**config.mk**
```make
export PLATFORM = ihp-sg13g2
export DESIGN_NAME = em_telem_serializer
export DESIGN_NICKNAME = d
export VERILOG_FILES = /design/src/rtl/em_telem_serializer.sv
export SDC_FILE = /design/constraint.sdc
export NUM_CORES = 1
export LEC_CHECK = 0
export BUFFER_PORTS_ARGS = -buffer_cell sg13g2_buf_2
export CORE_AREA = 18 18 140 143
export DETAILED_ROUTE_END_ITERATION = 8
export DIE_AREA = 0 0 158 161
export GPL_TIMING_DRIVEN = 1
export PLACE_DENSITY = 0.83
export SYNTH_ARGS = -nofsm -noshare
export SYNTH_HDL_FRONTEND = slang
export SYNTH_SLANG_ARGS = --single-unit
```
**constraint.sdc**
```tcl
create_clock -name SIM_CLK -period 3.25 [get_ports SIM_CLK]
set_input_delay 0.975 -clock SIM_CLK [delete_from_list [all_inputs] [get_ports SIM_CLK]]
set_output_delay 0.975 -clock SIM_CLK [all_outputs]
set_load 0.02 [all_outputs]
```
**src/rtl/em_telem_serializer.sv**
```systemverilog
// Telemetry serializer for the error-monitor latch bank: snapshots EMN on a read request,
// shifts out sync + error bits + odd parity, then optionally pulses a per-bit clear.
module em_telem_serializer #(
    parameter int unsigned       NUM_EM     = 26,
    parameter int unsigned       SYNC_W     = 3,
    parameter logic [SYNC_W-1:0] SYNC_PAT   = 3'b101,
    parameter bit                CLR_AFTER  = 1'b1,
    parameter int unsigned       CLR_CYCLES = 4
) (
    input  logic              SIM_CLK,
    input  logic              SIM_RST,
    input  logic              V1,
    input  logic [NUM_EM-1:0] EMN,
    input  logic              RD_REQ,
    input  logic              SHIFT_EN,
    output logic              TLM_DATA,
    output logic              TLM_GATE,
    output logic              RD_BUSY,
    output logic              RD_OVR,
    output logic              FRAME_DONE,
    output logic              EM_CLR,
    output logic [NUM_EM-1:0] EM_CLR_MASK,
    output logic              ANY_ERR
);

    localparam int unsigned MAX_FIELD = (NUM_EM > SYNC_W) ? NUM_EM : SYNC_W;
    localparam int unsigned CNT_W     = $clog2(MAX_FIELD) + 1;
    localparam int unsigned CLR_W     = $clog2(CLR_CYCLES) + 1;

    typedef enum logic [2:0] {
        S_IDLE,
        S_SYNC,
        S_DATA,
        S_PAR,
        S_CLR
    } state_t;

    state_t             state_q, state_d;
    logic [CNT_W-1:0]   bit_cnt_q, bit_cnt_d;
    logic [CLR_W-1:0]   clr_cnt_q, clr_cnt_d;
    logic [NUM_EM-1:0]  snap_q, snap_d;
    logic [NUM_EM-1:0]  data_sr_q, data_sr_d;
    logic [SYNC_W-1:0]  sync_sr_q, sync_sr_d;
    logic               tlm_data_q, tlm_data_d;
    logic               tlm_gate_q, tlm_gate_d;
    logic               rd_busy_q, rd_busy_d;
    logic               rd_ovr_q, rd_ovr_d;
    logic               frame_done_q, frame_done_d;
    logic               em_clr_q, em_clr_d;
    logic [NUM_EM-1:0]  mask_q, mask_d;

    // State and output registers
    always_ff @(posedge SIM_CLK or negedge SIM_RST) begin
        if (!SIM_RST) begin
            state_q      <= S_IDLE;
            bit_cnt_q    <= '0;
            clr_cnt_q    <= '0;
            snap_q       <= '0;
            data_sr_q    <= '0;
            sync_sr_q    <= '0;
            tlm_data_q   <= 1'b0;
            tlm_gate_q   <= 1'b0;
            rd_busy_q    <= 1'b0;
            rd_ovr_q     <= 1'b0;
            frame_done_q <= 1'b0;
            em_clr_q     <= 1'b0;
            mask_q       <= '0;
        end else begin
            state_q      <= state_d;
            bit_cnt_q    <= bit_cnt_d;
            clr_cnt_q    <= clr_cnt_d;
            snap_q       <= snap_d;
            data_sr_q    <= data_sr_d;
            sync_sr_q    <= sync_sr_d;
            tlm_data_q   <= tlm_data_d;
            tlm_gate_q   <= tlm_gate_d;
            rd_busy_q    <= rd_busy_d;
            rd_ovr_q     <= rd_ovr_d;
            frame_done_q <= frame_done_d;
            em_clr_q     <= em_clr_d;
            mask_q       <= mask_d;
        end
    end

    // Next-state and next-output logic
    always_comb begin
        state_d      = state_q;
        bit_cnt_d    = bit_cnt_q;
        clr_cnt_d    = clr_cnt_q;
        snap_d       = snap_q;
        data_sr_d    = data_sr_q;
        sync_sr_d    = sync_sr_q;
        tlm_data_d   = tlm_data_q;
        tlm_gate_d   = tlm_gate_q;
        rd_ovr_d     = rd_ovr_q;
        frame_done_d = 1'b0;
        em_clr_d     = em_clr_q;
        mask_d       = mask_q;

        if (!V1) begin
            // Supply loss aborts everything except the sticky overrun flag
            state_d    = S_IDLE;
            bit_cnt_d  = '0;
            clr_cnt_d  = '0;
            tlm_data_d = 1'b0;
            tlm_gate_d = 1'b0;
            em_clr_d   = 1'b0;
            mask_d     = '0;
        end else begin
            // The FRAME_DONE cycle still counts as busy for incoming requests
            if (RD_REQ && ((state_q != S_IDLE) || frame_done_q)) begin
                rd_ovr_d = 1'b1;
            end

            case (state_q)
                S_IDLE: begin
                    if (RD_REQ && !frame_done_q) begin
                        snap_d     = ~EMN;
                        data_sr_d  = ~EMN;
                        sync_sr_d  = SYNC_PAT;
                        rd_ovr_d   = 1'b0;
                        bit_cnt_d  = '0;
                        tlm_gate_d = 1'b1;
                        tlm_data_d = SYNC_PAT[SYNC_W-1];
                        state_d    = S_SYNC;
                    end
                end
                S_SYNC: begin
                    if (SHIFT_EN) begin
                        if (bit_cnt_q == CNT_W'(SYNC_W - 1)) begin
                            state_d    = S_DATA;
                            bit_cnt_d  = '0;
                            tlm_data_d = data_sr_q[0];
                        end else begin
                            bit_cnt_d  = bit_cnt_q + CNT_W'(1);
                            sync_sr_d  = sync_sr_q << 1;
                            tlm_data_d = sync_sr_d[SYNC_W-1];
                        end
                    end
                end
                S_DATA: begin
                    if (SHIFT_EN) begin
                        if (bit_cnt_q == CNT_W'(NUM_EM - 1)) begin
                            state_d    = S_PAR;
                            bit_cnt_d  = '0;
                            tlm_data_d = ~^snap_q;
                        end else begin
                            bit_cnt_d  = bit_cnt_q + CNT_W'(1);
                            data_sr_d  = data_sr_q >> 1;
                            tlm_data_d = data_sr_d[0];
                        end
                    end
                end
                S_PAR: begin
                    if (SHIFT_EN) begin
                        tlm_gate_d   = 1'b0;
                        tlm_data_d   = 1'b0;
                        frame_done_d = 1'b1;
                        if (CLR_AFTER && (snap_q != '0)) begin
                            state_d   = S_CLR;
                            clr_cnt_d = '0;
                            em_clr_d  = 1'b1;
                            mask_d    = snap_q;
                        end else begin
                            state_d = S_IDLE;
                        end
                    end
                end
                S_CLR: begin
                    if (clr_cnt_q == CLR_W'(CLR_CYCLES - 1)) begin
                        state_d   = S_IDLE;
                        clr_cnt_d = '0;
                        em_clr_d  = 1'b0;
                        mask_d    = '0;
                    end else begin
                        clr_cnt_d = clr_cnt_q + CLR_W'(1);
                    end
                end
                default: begin
                    state_d = S_IDLE;
                end
            endcase
        end

        rd_busy_d = (state_d != S_IDLE) || frame_done_d;
    end

    assign TLM_DATA    = tlm_data_q;
    assign TLM_GATE    = tlm_gate_q;
    assign RD_BUSY     = rd_busy_q;
    assign RD_OVR      = rd_ovr_q;
    assign FRAME_DONE  = frame_done_q;
    assign EM_CLR      = em_clr_q;
    assign EM_CLR_MASK = mask_q;
    assign ANY_ERR     = V1 & (|(~EMN));

endmodule
```
Word-level counts from Yosys, hierarchy flattened
Cells that the tools add are included.
Word-level totals
  output and inout bits: 33
  bits in registers: 98
  logic and storage cells: 116
Cells by class
  add/sub/neg operators: 2
  reduce and logical (&&, ||, !) cells: 21
  equal/unequal tests: 22
  mux-type cells: 56
  bitwise logic cells: 2
Operators with widths (number)
  2-to-1 mux 26 bit: 7
  one-hot mux 26 bit (2 select lines): 2
  2-to-1 mux 3 bit: 13
  2-to-1 mux 6 bit: 6
  NOT 26 bit: 1
  nonzero test 26 bit: 1
  OR reduction 26 bit: 1
  XNOR reduction 26 bit: 1
  2-to-1 mux 1 bit: 18
  != test 3 bit (second input constant): 6
  one-hot mux 6 bit (3 select lines): 1
  one-hot mux 3 bit (5 select lines): 1
  AND reduction 5 bit: 3
  != test 2 bit (second input constant): 5
  equality test 3 x 2 -> 1 bit (second input constant): 3
  AND reduction 3 bit: 3
  AND reduction 4 bit: 2
  adder 6 x 1 -> 6 bit (second input constant): 1
  equality test 6 x 2 -> 1 bit (second input constant): 1
  equality test 6 x 5 -> 1 bit (second input constant): 1
  2-to-1 mux 2 bit: 3
  != test 3 x 1 -> 1 bit (second input constant): 2
  one-hot mux 3 bit (2 select lines): 1
  nonzero test 3 bit: 2
  14 further kinds: 18

Depth between registers and ports, before layout
Gate-level depths: netlist of run 1.
  depth after elaboration: 7
  mapped depth: 10
  mapped depth without buffers: 6

Least setup slack after synthesis of run 1
No wires, ideal clock.
  path type: input -> output
  start point: input port EMN[14]
  end point: output port ANY_ERR
  data arrival time: 1.389 ns
  setup slack: 0.886 ns
  stages: 3
  cell sequence: nand4_1 > nor4_1 > a21oi_1
Between the ends
  word-level cells in the longest chain between the ends: 3
RTL lines
  start: declaration: line 13  | input logic [NUM_EM-1:0] EMN,
  NOT 26 bit: line 195  | assign ANY_ERR = V1 & (|(~EMN));
  OR reduction 26 bit: line 195
  bitwise AND 1 bit: line 195
  end: declaration: line 23  | output logic ANY_ERR
Every way passes these cells.

Worst setup path after layout of run 1
  start point: input port EMN[23]
  end point: output port ANY_ERR
Same word-level chain as after synthesis.

==> flow_summary.json, run 1 <==
{
  "ant_nets": 0,
  "tightest_slew_ns": 0.482,
  "p_seq_share_pct": 64.2,
  "p_sw_share_pct": 19.2,
  "synth_comb_area_leader": "simple AND/OR/NAND/NOR gates",
  "rows": 32,
  "grt_pass1_vias": 3843,
  "startpoint": "EMN[23]",
  "max_freq_mhz": 378,
  "via_count": 3832,
  "rsz0062_at_grt": "false",
  "stdcell_area_mm2": 0.00971,
  "final_cells": 605,
  "r2r_start": "snap_q[11]$_DFFE_PN0P_",
  "die_y_um": 161,
  "p_comb_share_pct": 12.2,
  "syn_to_final_growth_pct": 11.2,
  "hold_ws_ns": 0.291,
  "slew_violations": 0,
  "clock-sinks": 98,
  "diodes": 0,
  "cts-hold-fix-buffers": 0,
  "setup-tns-final_ns": 0,
  "worstPathMaxFanout": 3,
  "setup_viol": 0,
  "setup.worst_path.class": "primary input to output pin",
  "grt_max_degree": 17,
  "utilization_pct": 66.1,
  "root_buffer": "buf_4",
  "p_leak_nw": 372,
  "pre_cts_ws_ns": 0.608,
  "cp-end-kind": "output pin",
  "num_io_pins": 64,
  "yosys.area_share.simple_pct": 15.9,
  "grt_usage_pct": 8.62,
  "syn_area_mm2": 0.00873,
  "cts_resized": 0,
  "drt_pass1_iterations": 4,
  "drc_errors": 0,
  "fp.coreArea_mm2": 0.0147,
  "status": "finished, violations left",
  "die_area_mm2": 0.0254,
  "port_buffers": 63,
  "hold_viol_final": 0,
  "place_area_mm2": 0.00924,
  "synthCells": 493,
  "failed_checks": "fanout limit",
  "wl_per_cell_um": 26.0,
  "overflow": 0,
  "antenna_found_initial": 0,
  "drive_above_1_share_pct": 14.9,
  "cts_buffer_depth": 2,
  "start_kind": "primary input",
  "p_per_area_mw_per_mm2": 301,
  "synthMuxAreaShare_pct": 5.20,
  "vdd_drop_max_mv": 2.89,
  "yosysSeqAreaShare_pct": 55.0,
  "htree_levels": 4,
  "power_mw": 2.92,
  "nNetsFinal": 624,
  "yosys_most_used_dff": "dfrbpq_1",
  "synthDistinctLibCells": 33,
  "synth_compound_area_share_pct": 12.2,
  "clk_pin_slew_ns": 0.04,
  "multi_input_area_mm2": 0.00332,
  "finalCritPeriodShare_pct": 81.4,
  "seq_area_mm2": 0.00480,
  "cts_setup_buffers": 0,
  "finalWorstSetupSlack_ns": 0.606,
  "clk_latency_ns": 0.34,
  "placed_cells": 574,
  "intPower_mw": 2.36,
  "max-slew-margin-rel_pct": 80.8,
  "start_util_pct": 59.4,
  "fill_cells": 699,
  "cts_buffers": 17,
  "dieWidth_um": 158,
  "p_sw_mw": 0.560,
  "fin_skew_ns": 0.00529,
  "min_period_ns": 2.64,
  "ys_ff_latch": 98,
  "via_per_inst": 6.33,
  "drv_cap": 0,
  "synth_nets": 524,
  "min_from": "RD_OVR$_DFFE_PN0P_",
  "cts_tree": "done",
  "first_iter_violations": 265,
  "synth-xor-area-share_pct": 4.82,
  "power_frac_clock_pct": 23.6,
  "avgSynthCellArea_um2": 17.7,
  "gp_congestion": 0.480,
  "tapCellCount": 0,
  "totalWireLength_mm": 15.8,
  "grt_first_pass_wirelength_mm": 25.1,
  "dpl.hpwl_mm": 12.1,
  "yosys_warnings": 1,
  "drv_fanout": 1,
  "crit_required_ns": 2.27,
  "min_path_type": "flop to flop",
  "arrival_ns": 1.67
}
-- layout by cell type, fill, tap and decap left out, drive strengths merged, types with 3 or more instances in the layout --
master,count
nor3,5
nand4,9
buf,126
nand2b,7
a21o,7
o21ai,62
nand2,69
nand3,6
nor2b,5
inv,51
and2,4
nor2,43
mux2,25
xor2,3
dfrbpq,98
nor4,10
xnor2,26
a21oi,40
-- cell families (layout without fill, tap and decap cells) --
group / count (synthesis) / count (layout)
AO/OA/AOI/OAI: 113 / 113
buffers and inverters: 65 / 177
XOR/XNOR: 29 / 29
AND/OR/NAND/NOR: 163 / 163
flip-flops: 98 / 98
multiplexers: 25 / 25
-- final cells by class --
type,instances,share of cell area [%]
timing repair buffer,109,9.35
clock buffer,17,4.04
sequential,98,49.5
inverter,37,2.13
clock inverter,14,0.785
multi-input combinational,330,34.2
-- path summary, 6_finish.rpt --
check                                               to  slack, ns  depth (start not counted)
max in group asynchronous  EM_CLR_MASK[16]$_DFFE_PN0P_       1.67                          4
min                                 RD_OVR$_DFFE_PN0P_       0.29                          2
min in group asynchronous     data_sr_q[7]$_DFFE_PN0P_       0.85                          1
max reg2reg                 EM_CLR_MASK[7]$_DFFE_PN0P_       1.57                          8
max                                            ANY_ERR       0.61                          5
min reg2reg                         RD_OVR$_DFFE_PN0P_       0.29                          2
-- flip-flops by register name, indices dropped and copies added, names as in the netlist --
signal	flops
RD_BUSY	1
FRAME_DONE	1
EM_CLR_MASK	26
RD_OVR	1
snap_q	26
bit_cnt_q	6
TLM_DATA	1
EM_CLR	1
sync_sr_q	2
clr_cnt_q	3
state_q	3
data_sr_q	26
TLM_GATE	1
-- layer usage --
layer / part of all wire [%] / routed length (µm) / global-route usage, %
Metal5: 0.29 / 45 / 0
Metal4: 4.7 / 734 / 0.244
Metal2: 54 / 8580 / 22.7
Metal3: 41 / 6400 / 12.6
-- power groups by stage --
| stage | Sequential, mW | Combinational, mW | Clock (mW) |
|---|---|---|---|
| 3_3_place_gp | 1.89 | 0.339 | 0 |
| 6_report | 1.87 | 0.356 | 0.688 |
| 3_5_place_dp | 1.89 | 0.350 | 0 |
| 4_1_cts | 1.87 | 0.356 | 0.699 |
| 5_1_grt | 1.89 | 0.394 | 0.753 |
| 2_1_floorplan | 1.87 | 0.262 | 0 |
-- critical path: stages --
cell and delay [ns]:
buf_2 0.07, nand4_1 0.17, nor4_1 0.22, a21oi_1 0.12, buf_2 0.12
-- cells in the mapped netlist, drive strengths merged, types with 2 or more instances --
| cell | number | share of area, % |
|---|---|---|
| a22oi | 2 | 0.25 |
| and2 | 4 | 0.42 |
| a221oi | 2 | 0.33 |
| a21oi | 40 | 4.2 |
| nor4 | 10 | 1.7 |
| mux2 | 25 | 5.2 |
| inv | 37 | 2.4 |
| dfrbpq | 98 | 55 |
| xnor2 | 26 | 4.3 |
| nor2 | 43 | 3.6 |
| nor2b | 5 | 0.60 |
| buf | 28 | 4.5 |
| o21ai | 62 | 6.4 |
| nor3 | 5 | 0.52 |
| xor2 | 3 | 0.50 |
| nand2 | 69 | 5.7 |
| nand3b | 2 | 0.29 |
| nand4 | 9 | 1.1 |
| nand2b | 7 | 0.79 |
| nand3 | 6 | 0.62 |
| a21o | 7 | 1.0 |
Note: power is estimated with default switching activity, not from simulation.
==> inputs of run 2 (changes only) <==
--- a/config.mk
+++ b/config.mk
@@ -6,11 +6,11 @@
 export NUM_CORES = 1
 export LEC_CHECK = 0
 export BUFFER_PORTS_ARGS = -buffer_cell sg13g2_buf_2
-export CORE_AREA = 18 18 140 143
+export CORE_AREA = 18 18 142 145
 export DETAILED_ROUTE_END_ITERATION = 8
-export DIE_AREA = 0 0 158 161
+export DIE_AREA = 0 0 160 163
 export GPL_TIMING_DRIVEN = 1
-export PLACE_DENSITY = 0.83
+export PLACE_DENSITY = 0.8
 export SYNTH_ARGS = -nofsm -noshare
 export SYNTH_HDL_FRONTEND = slang
 export SYNTH_SLANG_ARGS = --single-unit
==> constraint.sdc (replaced) <==
create_clock -name SIM_CLK -period 2.59 [get_ports SIM_CLK]
set_input_delay 0.777 -clock SIM_CLK [delete_from_list [all_inputs] [get_ports SIM_CLK]]
set_output_delay 0.777 -clock SIM_CLK [all_outputs]
set_load 0.02 [all_outputs]
==> run 2 against run 1 <==
The run still ends with fanout limit unresolved. Largest power group unchanged. Clock skew is 0.0012 ns lower. Register-to-register slack worse by 0.61 ns. Count of clock-buffer cells in the layout stayed put. Global-route usage is 0.51 points lower. Critical endpoint unchanged. Clock power is 24% higher. Worst setup slack worse by 0.30 ns. Critical path depth stayed put. Highest routed layer unchanged. Final area is 0.13% higher.
==> flow_summary.json, run 2 (same netlist as run 1, synthesis figures left out) <==
{
  "utilization_pct": 63.2,
  "clk_pin_slew_ns": 0.04,
  "dr_wl_metal4_um": 436,
  "syn_to_final_growth_pct": 11.4,
  "wl_per_cell_um": 25.0,
  "fin_skew_ns": 0.00412,
  "dieWidth_um": 160,
  "max-slew-margin-rel_pct": 84.7,
  "grt_max_degree": 17,
  "drc_errors": 0,
  "slew_violations": 0,
  "seq_area_mm2": 0.00480,
  "drv_fanout": 1,
  "p_per_area_mw_per_mm2": 376,
  "hold_ws_ns": 0.280,
  "start_util_pct": 56.7,
  "p_seq_share_pct": 64.3,
  "max_freq_mhz": 439,
  "first_iter_violations": 230,
  "htree_levels": 4,
  "stdcell_area_mm2": 0.00972,
  "drv_cap": 0,
  "grt_first_pass_wirelength_mm": 24.2,
  "setup_viol": 0,
  "rsz0062_at_grt": "false",
  "die_area_mm2": 0.0261,
  "r2r_cells": 8,
  "via_count": 3722,
  "dr_wl_metal3_mm": 6.11,
  "p_sw_share_pct": 19.0,
  "num_io_pins": 64,
  "status": "finished, violations left",
  "grt_usage_pct": 8.11,
  "drive_above_1_share_pct": 14.7,
  "clk_latency_ns": 0.34,
  "dpl.hpwl_mm": 12.0,
  "p_sw_mw": 0.692,
  "worstPathMaxFanout": 3,
  "final_cells": 607,
  "place_area_mm2": 0.00925,
  "ant_nets": 0,
  "die_y_um": 163,
  "clock-sinks": 98,
  "intPower_mw": 2.96,
  "root_buffer": "buf_4",
  "failed_checks": "fanout limit",
  "cts_setup_buffers": 0,
  "cp-end-kind": "output pin",
  "antenna_found_initial": 0,
  "port_buffers": 63,
  "setup.worst_path.class": "primary input to output pin",
  "via_per_inst": 6.13,
  "whs_path_depth": 2,
  "min_period_ns": 2.28,
  "crit_required_ns": 1.81,
  "cts-hold-fix-buffers": 0,
  "p_leak_nw": 408,
  "nNetsFinal": 626,
  "power_frac_clock_pct": 23.4,
  "cts_resized": 0,
  "setup-tns-final_ns": 0,
  "p_comb_share_pct": 12.3,
  "hold_viol_final": 0,
  "totalWireLength_mm": 15.1,
  "start_kind": "primary input",
  "cts_tree": "done",
  "tapCellCount": 0,
  "multi_input_area_mm2": 0.00332,
  "drt_pass1_iterations": 4,
  "fill_cells": 779,
  "tightest_slew_ns": 0.384,
  "diodes": 0,
  "layout_commonest_cell": "dfrbpq_1",
  "cts_buffers": 17,
  "arrival_ns": 1.50,
  "ff2ff_setup_slack_ns": 0.96,
  "vdd_drop_max_mv": 10.1,
  "placed_cells": 576,
  "layout_common_cells": "dfrbpq_1, nand2_1, buf_2",
  "cts_buffer_depth": 2,
  "rows": 33,
  "min_path_type": "flop to flop",
  "wl_metal2_mm": 8.59,
  "fp.coreArea_mm2": 0.0154,
  "finalCritPeriodShare_pct": 88.0,
  "grt_pass1_vias": 3797,
  "overflow": 0,
  "gp_congestion": 0.497
}
[run 2: per-stage QoR]
stage / power (mW) / setup WS [ns]
final: 3.65 / 0.311
after detailed placement: 2.82 / 0.298
after CTS: 3.67 / 0.295
after floorplan: 2.67 / 0.622
after global placement: 2.80 / 0.291
after global routing: 3.78 / 0.237
[run 2: power by group through the flow]
stage          Combinational, mW  Sequential, mW  Clock [mW]
3_3_place_gp               0.434            2.36           0
4_1_cts                    0.448            2.35       0.872
2_1_floorplan              0.328            2.35           0
6_report                   0.450            2.35       0.853
5_1_grt                    0.488            2.36       0.931
3_5_place_dp               0.446            2.37           0
[run 2: critical path, cell delays in order]
cell and delay [ns]:
buf_2 0.07, nand4_1 0.16, nor4_1 0.26, a21oi_1 0.12, buf_2 0.12
[run 2: area by class of cell]
class | instances | area share, %
flip-flops and latches | 98 | 49.4
multi-input cells | 330 | 34.2
repair buffers | 111 | 9.46
clock buffers | 17 | 4.03
inverters | 37 | 2.13
clock inverters | 14 | 0.784
[run 2: per-layer routing]
metal	share of wire, %	GRT usage, %
Metal4	2.9	0.142
Metal5	0.053	0
Metal2	57	22.4
Metal3	40	11.4
[run 2: worst paths after layout]
kind,from,to
setup reg to reg,snap_q[10]$_DFFE_PN0P_,EM_CLR_MASK[18]$_DFFE_PN0P_
setup / recovery,EMN[23],ANY_ERR
max in group asynchronous,SIM_RST,data_sr_q[18]$_DFFE_PN0P_
hold / removal,clr_cnt_q[2]$_DFFE_PN0P_,clr_cnt_q[2]$_DFFE_PN0P_
min in group asynchronous,SIM_RST,snap_q[9]$_DFFE_PN0P_
hold reg to reg,clr_cnt_q[2]$_DFFE_PN0P_,clr_cnt_q[2]$_DFFE_PN0P_
==> inputs of run 3 (changes only) <==
--- a/config.mk
+++ b/config.mk
@@ -5,10 +5,11 @@
 export SDC_FILE = /design/constraint.sdc
 export NUM_CORES = 1
 export LEC_CHECK = 0
+export ABC_AREA = 1
 export BUFFER_PORTS_ARGS = -buffer_cell sg13g2_buf_2
-export CORE_AREA = 18 18 142 145
+export CORE_AREA = 18 18 146 149
 export DETAILED_ROUTE_END_ITERATION = 8
-export DIE_AREA = 0 0 160 163
+export DIE_AREA = 0 0 164 167
 export GPL_TIMING_DRIVEN = 1
 export PLACE_DENSITY = 0.8
 export SYNTH_ARGS = -nofsm -noshare
==> run 3 against run 2 <==
The run still ends with fanout limit unresolved. Sequential cell count did not move. Synthesized area up 6.5%. Clock power is 0.5% higher. Critical endpoint unchanged. Largest cell class unchanged.
==> flow_summary.json, run 3 <==
{
  "crit_chain": "buf_2 > nand4_1 > nor4_1 > a21oi_1 > buf_2",
  "ant_nets": 0,
  "yosysMostFrequentCell": "dfrbpq_1",
  "final_cells": 690,
  "port_buffers": 63,
  "cts_buffers": 17,
  "clk_latency_ns": 0.33,
  "synthTopCellsByArea": "dfrbpq_1, a21oi_1, nor2_1",
  "stdcell_area_mm2": 0.0103,
  "synth_common_cells": "dfrbpq_1, nor2_1, a21oi_1",
  "htree_levels": 4,
  "drive_above_1_share_pct": 21.7,
  "drv_fanout": 1,
  "rows": 34,
  "start_kind": "primary input",
  "routed.top_layer": "Metal4",
  "cts-hold-fix-buffers": 0,
  "totalWireLength_mm": 15.9,
  "grt_first_pass_wirelength_mm": 25.9,
  "layout_common_cells": "dfrbpq_1, nor2_1, a21oi_1",
  "setup-tns-final_ns": 0,
  "die_area_mm2": 0.0274,
  "yosys_warnings": 1,
  "wl_metal2_mm": 8.29,
  "vdd_drop_max_mv": 4.36,
  "via_per_inst": 5.98,
  "syn_to_final_growth_pct": 10.4,
  "cts_resized": 0,
  "ys_ff_latch": 98,
  "max_freq_mhz": 428,
  "drc_errors": 0,
  "rsz0062_at_grt": "false",
  "slowest_delay_ns": 0.32,
  "avgSynthCellArea_um2": 16.3,
  "setup.worst_path.class": "primary input to output pin",
  "drv_cap": 0,
  "syn_area_mm2": 0.00930,
  "tightest_slew_ns": 0.378,
  "arrival_ns": 1.56,
  "antenna_found_initial": 0,
  "grt_pass1_vias": 4252,
  "finalCritPeriodShare_pct": 90.3,
  "critPathBufInv": 2,
  "fp.coreArea_mm2": 0.0164,
  "yosys_most_used_dff": "dfrbpq_1",
  "crit_required_ns": 1.81,
  "cp-end-kind": "output pin",
  "yosysSeqAreaShare_pct": 51.6,
  "dr_wl_metal4_um": 593,
  "first_iter_violations": 237,
  "synthCells": 571,
  "slew_violations": 0,
  "diodes": 0,
  "overflow": 0,
  "layout_commonest_cell": "dfrbpq_1",
  "dpl.hpwl_mm": 12.7,
  "failed_checks": "fanout limit",
  "p_per_area_mw_per_mm2": 364,
  "cts_buffer_depth": 2,
  "crit_top_cell": "buf_2",
  "worstPathMaxFanout": 3,
  "synth_nets": 602,
  "p_leak_nw": 442,
  "drt_pass1_iterations": 4,
  "place_area_mm2": 0.00979,
  "wl_per_cell_um": 23.1,
  "dieWidth_um": 164,
  "synth_top_cell_by_area": "dfrbpq_1",
  "status": "finished, violations left",
  "nNetsFinal": 709,
  "fin_skew_ns": 0.00520,
  "min_path_type": "flop to flop",
  "grt_max_degree": 17,
  "min_period_ns": 2.34,
  "start_util_pct": 56.6,
  "num_io_pins": 64,
  "tapCellCount": 0,
  "max-slew-margin-rel_pct": 84.9,
  "gp_congestion": 0.554,
  "hold_viol_final": 0,
  "yosysTopAreaCellShare_pct": 51.6,
  "synthDistinctLibCells": 33,
  "via_count": 4126,
  "crit_family": "simple AND/OR/NAND/NOR gates",
  "cts_tree": "done",
  "root_buffer": "buf_4",
  "setup_viol": 0,
  "die_y_um": 167,
  "dr_wl_metal3_mm": 7.06,
  "clk_pin_slew_ns": 0.04,
  "grt_usage_pct": 8.14,
  "slowest_stage": "nor4_1",
  "placed_cells": 659,
  "cts_setup_buffers": 0,
  "clock-sinks": 98
}
-- run 3: changes by cell type after synthesis, moves of 25 or more --
cell	previous run	this run
a21oi_1	40	84
mux2_1	25	0
nand2_2	0	43
nand3_1	6	36
nor2_1	42	91
o21ai_1	62	14
-- run 3: logic make-up (layout without fill, tap and decap cells) --
group | count (synthesis) | count (layout) | synth area share, %
XOR/XNOR | 31 | 31 | 4.84
AO/OA/AOI/OAI | 102 | 102 | 10.1
AND/OR/NAND/NOR | 279 | 279 | 26.2
flip-flops | 98 | 98 | 51.6
buffers and inverters | 61 | 180 | 7.18
-- run 3: power breakdown --
group	switching, mW	total (mW)	internal (mW)
clock network	0.375	0.857	0.482
registers	0.108	2.35	2.24
logic	0.294	0.530	0.237
total	0.776	3.74	2.96
-- run 3: per-stage QoR --
step / util [%] / setup slack [ns] / total power, mW / hold WS, ns
after global routing: 62.5 / 0.221 / 3.89 / 0.288
after CTS: 62.5 / 0.256 / 3.75 / 0.284
after global placement: 59.7 / 0.301 / 2.87 / 0.271
after detailed placement: 59.7 / 0.254 / 2.89 / 0.273
after floorplan: - / 0.622 / 2.75 / 0.258
final: 62.5 / 0.251 / 3.74 / 0.278
-- run 3: worst paths after layout --
| path | depth (start not counted) | startpoint | slack, ns | endpoint |
|---|---|---|---|---|
| setup / recovery | 5 | EMN[18] | 0.25 | ANY_ERR |
| hold / removal | 1 | clr_cnt_q[2]$_DFFE_PN0P_ | 0.28 | clr_cnt_q[2]$_DFFE_PN0P_ |
| setup reg to reg | 11 | state_q[2]$_DFF_PN0_ | 0.87 | data_sr_q[16]$_DFFE_PN0P_ |
| hold reg to reg | 1 | clr_cnt_q[2]$_DFFE_PN0P_ | 0.28 | clr_cnt_q[2]$_DFFE_PN0P_ |
| max in group asynchronous | 4 | SIM_RST | 1.26 | EM_CLR_MASK[14]$_DFFE_PN0P_ |
| min in group asynchronous | 1 | SIM_RST | 0.70 | state_q[0]$_DFF_PN0_ |
-- run 3: cell type report --
class | instances | area, µm²
fillers | 841 | 6150
flip-flops and latches | 98 | 4800
multi-input cells | 412 | 3830
repair buffers | 118 | 985
clock buffers | 17 | 392
inverters | 31 | 180
clock inverters | 14 | 76.2
-- run 3: metal layers --
layer | up-vias | GRT usage (%)
Metal4 | 0 | 0.212
Metal3 | 96 | 13.0
Metal1 | 2178 | -
Metal5 | - | 0
Metal2 | 1852 | 20.0
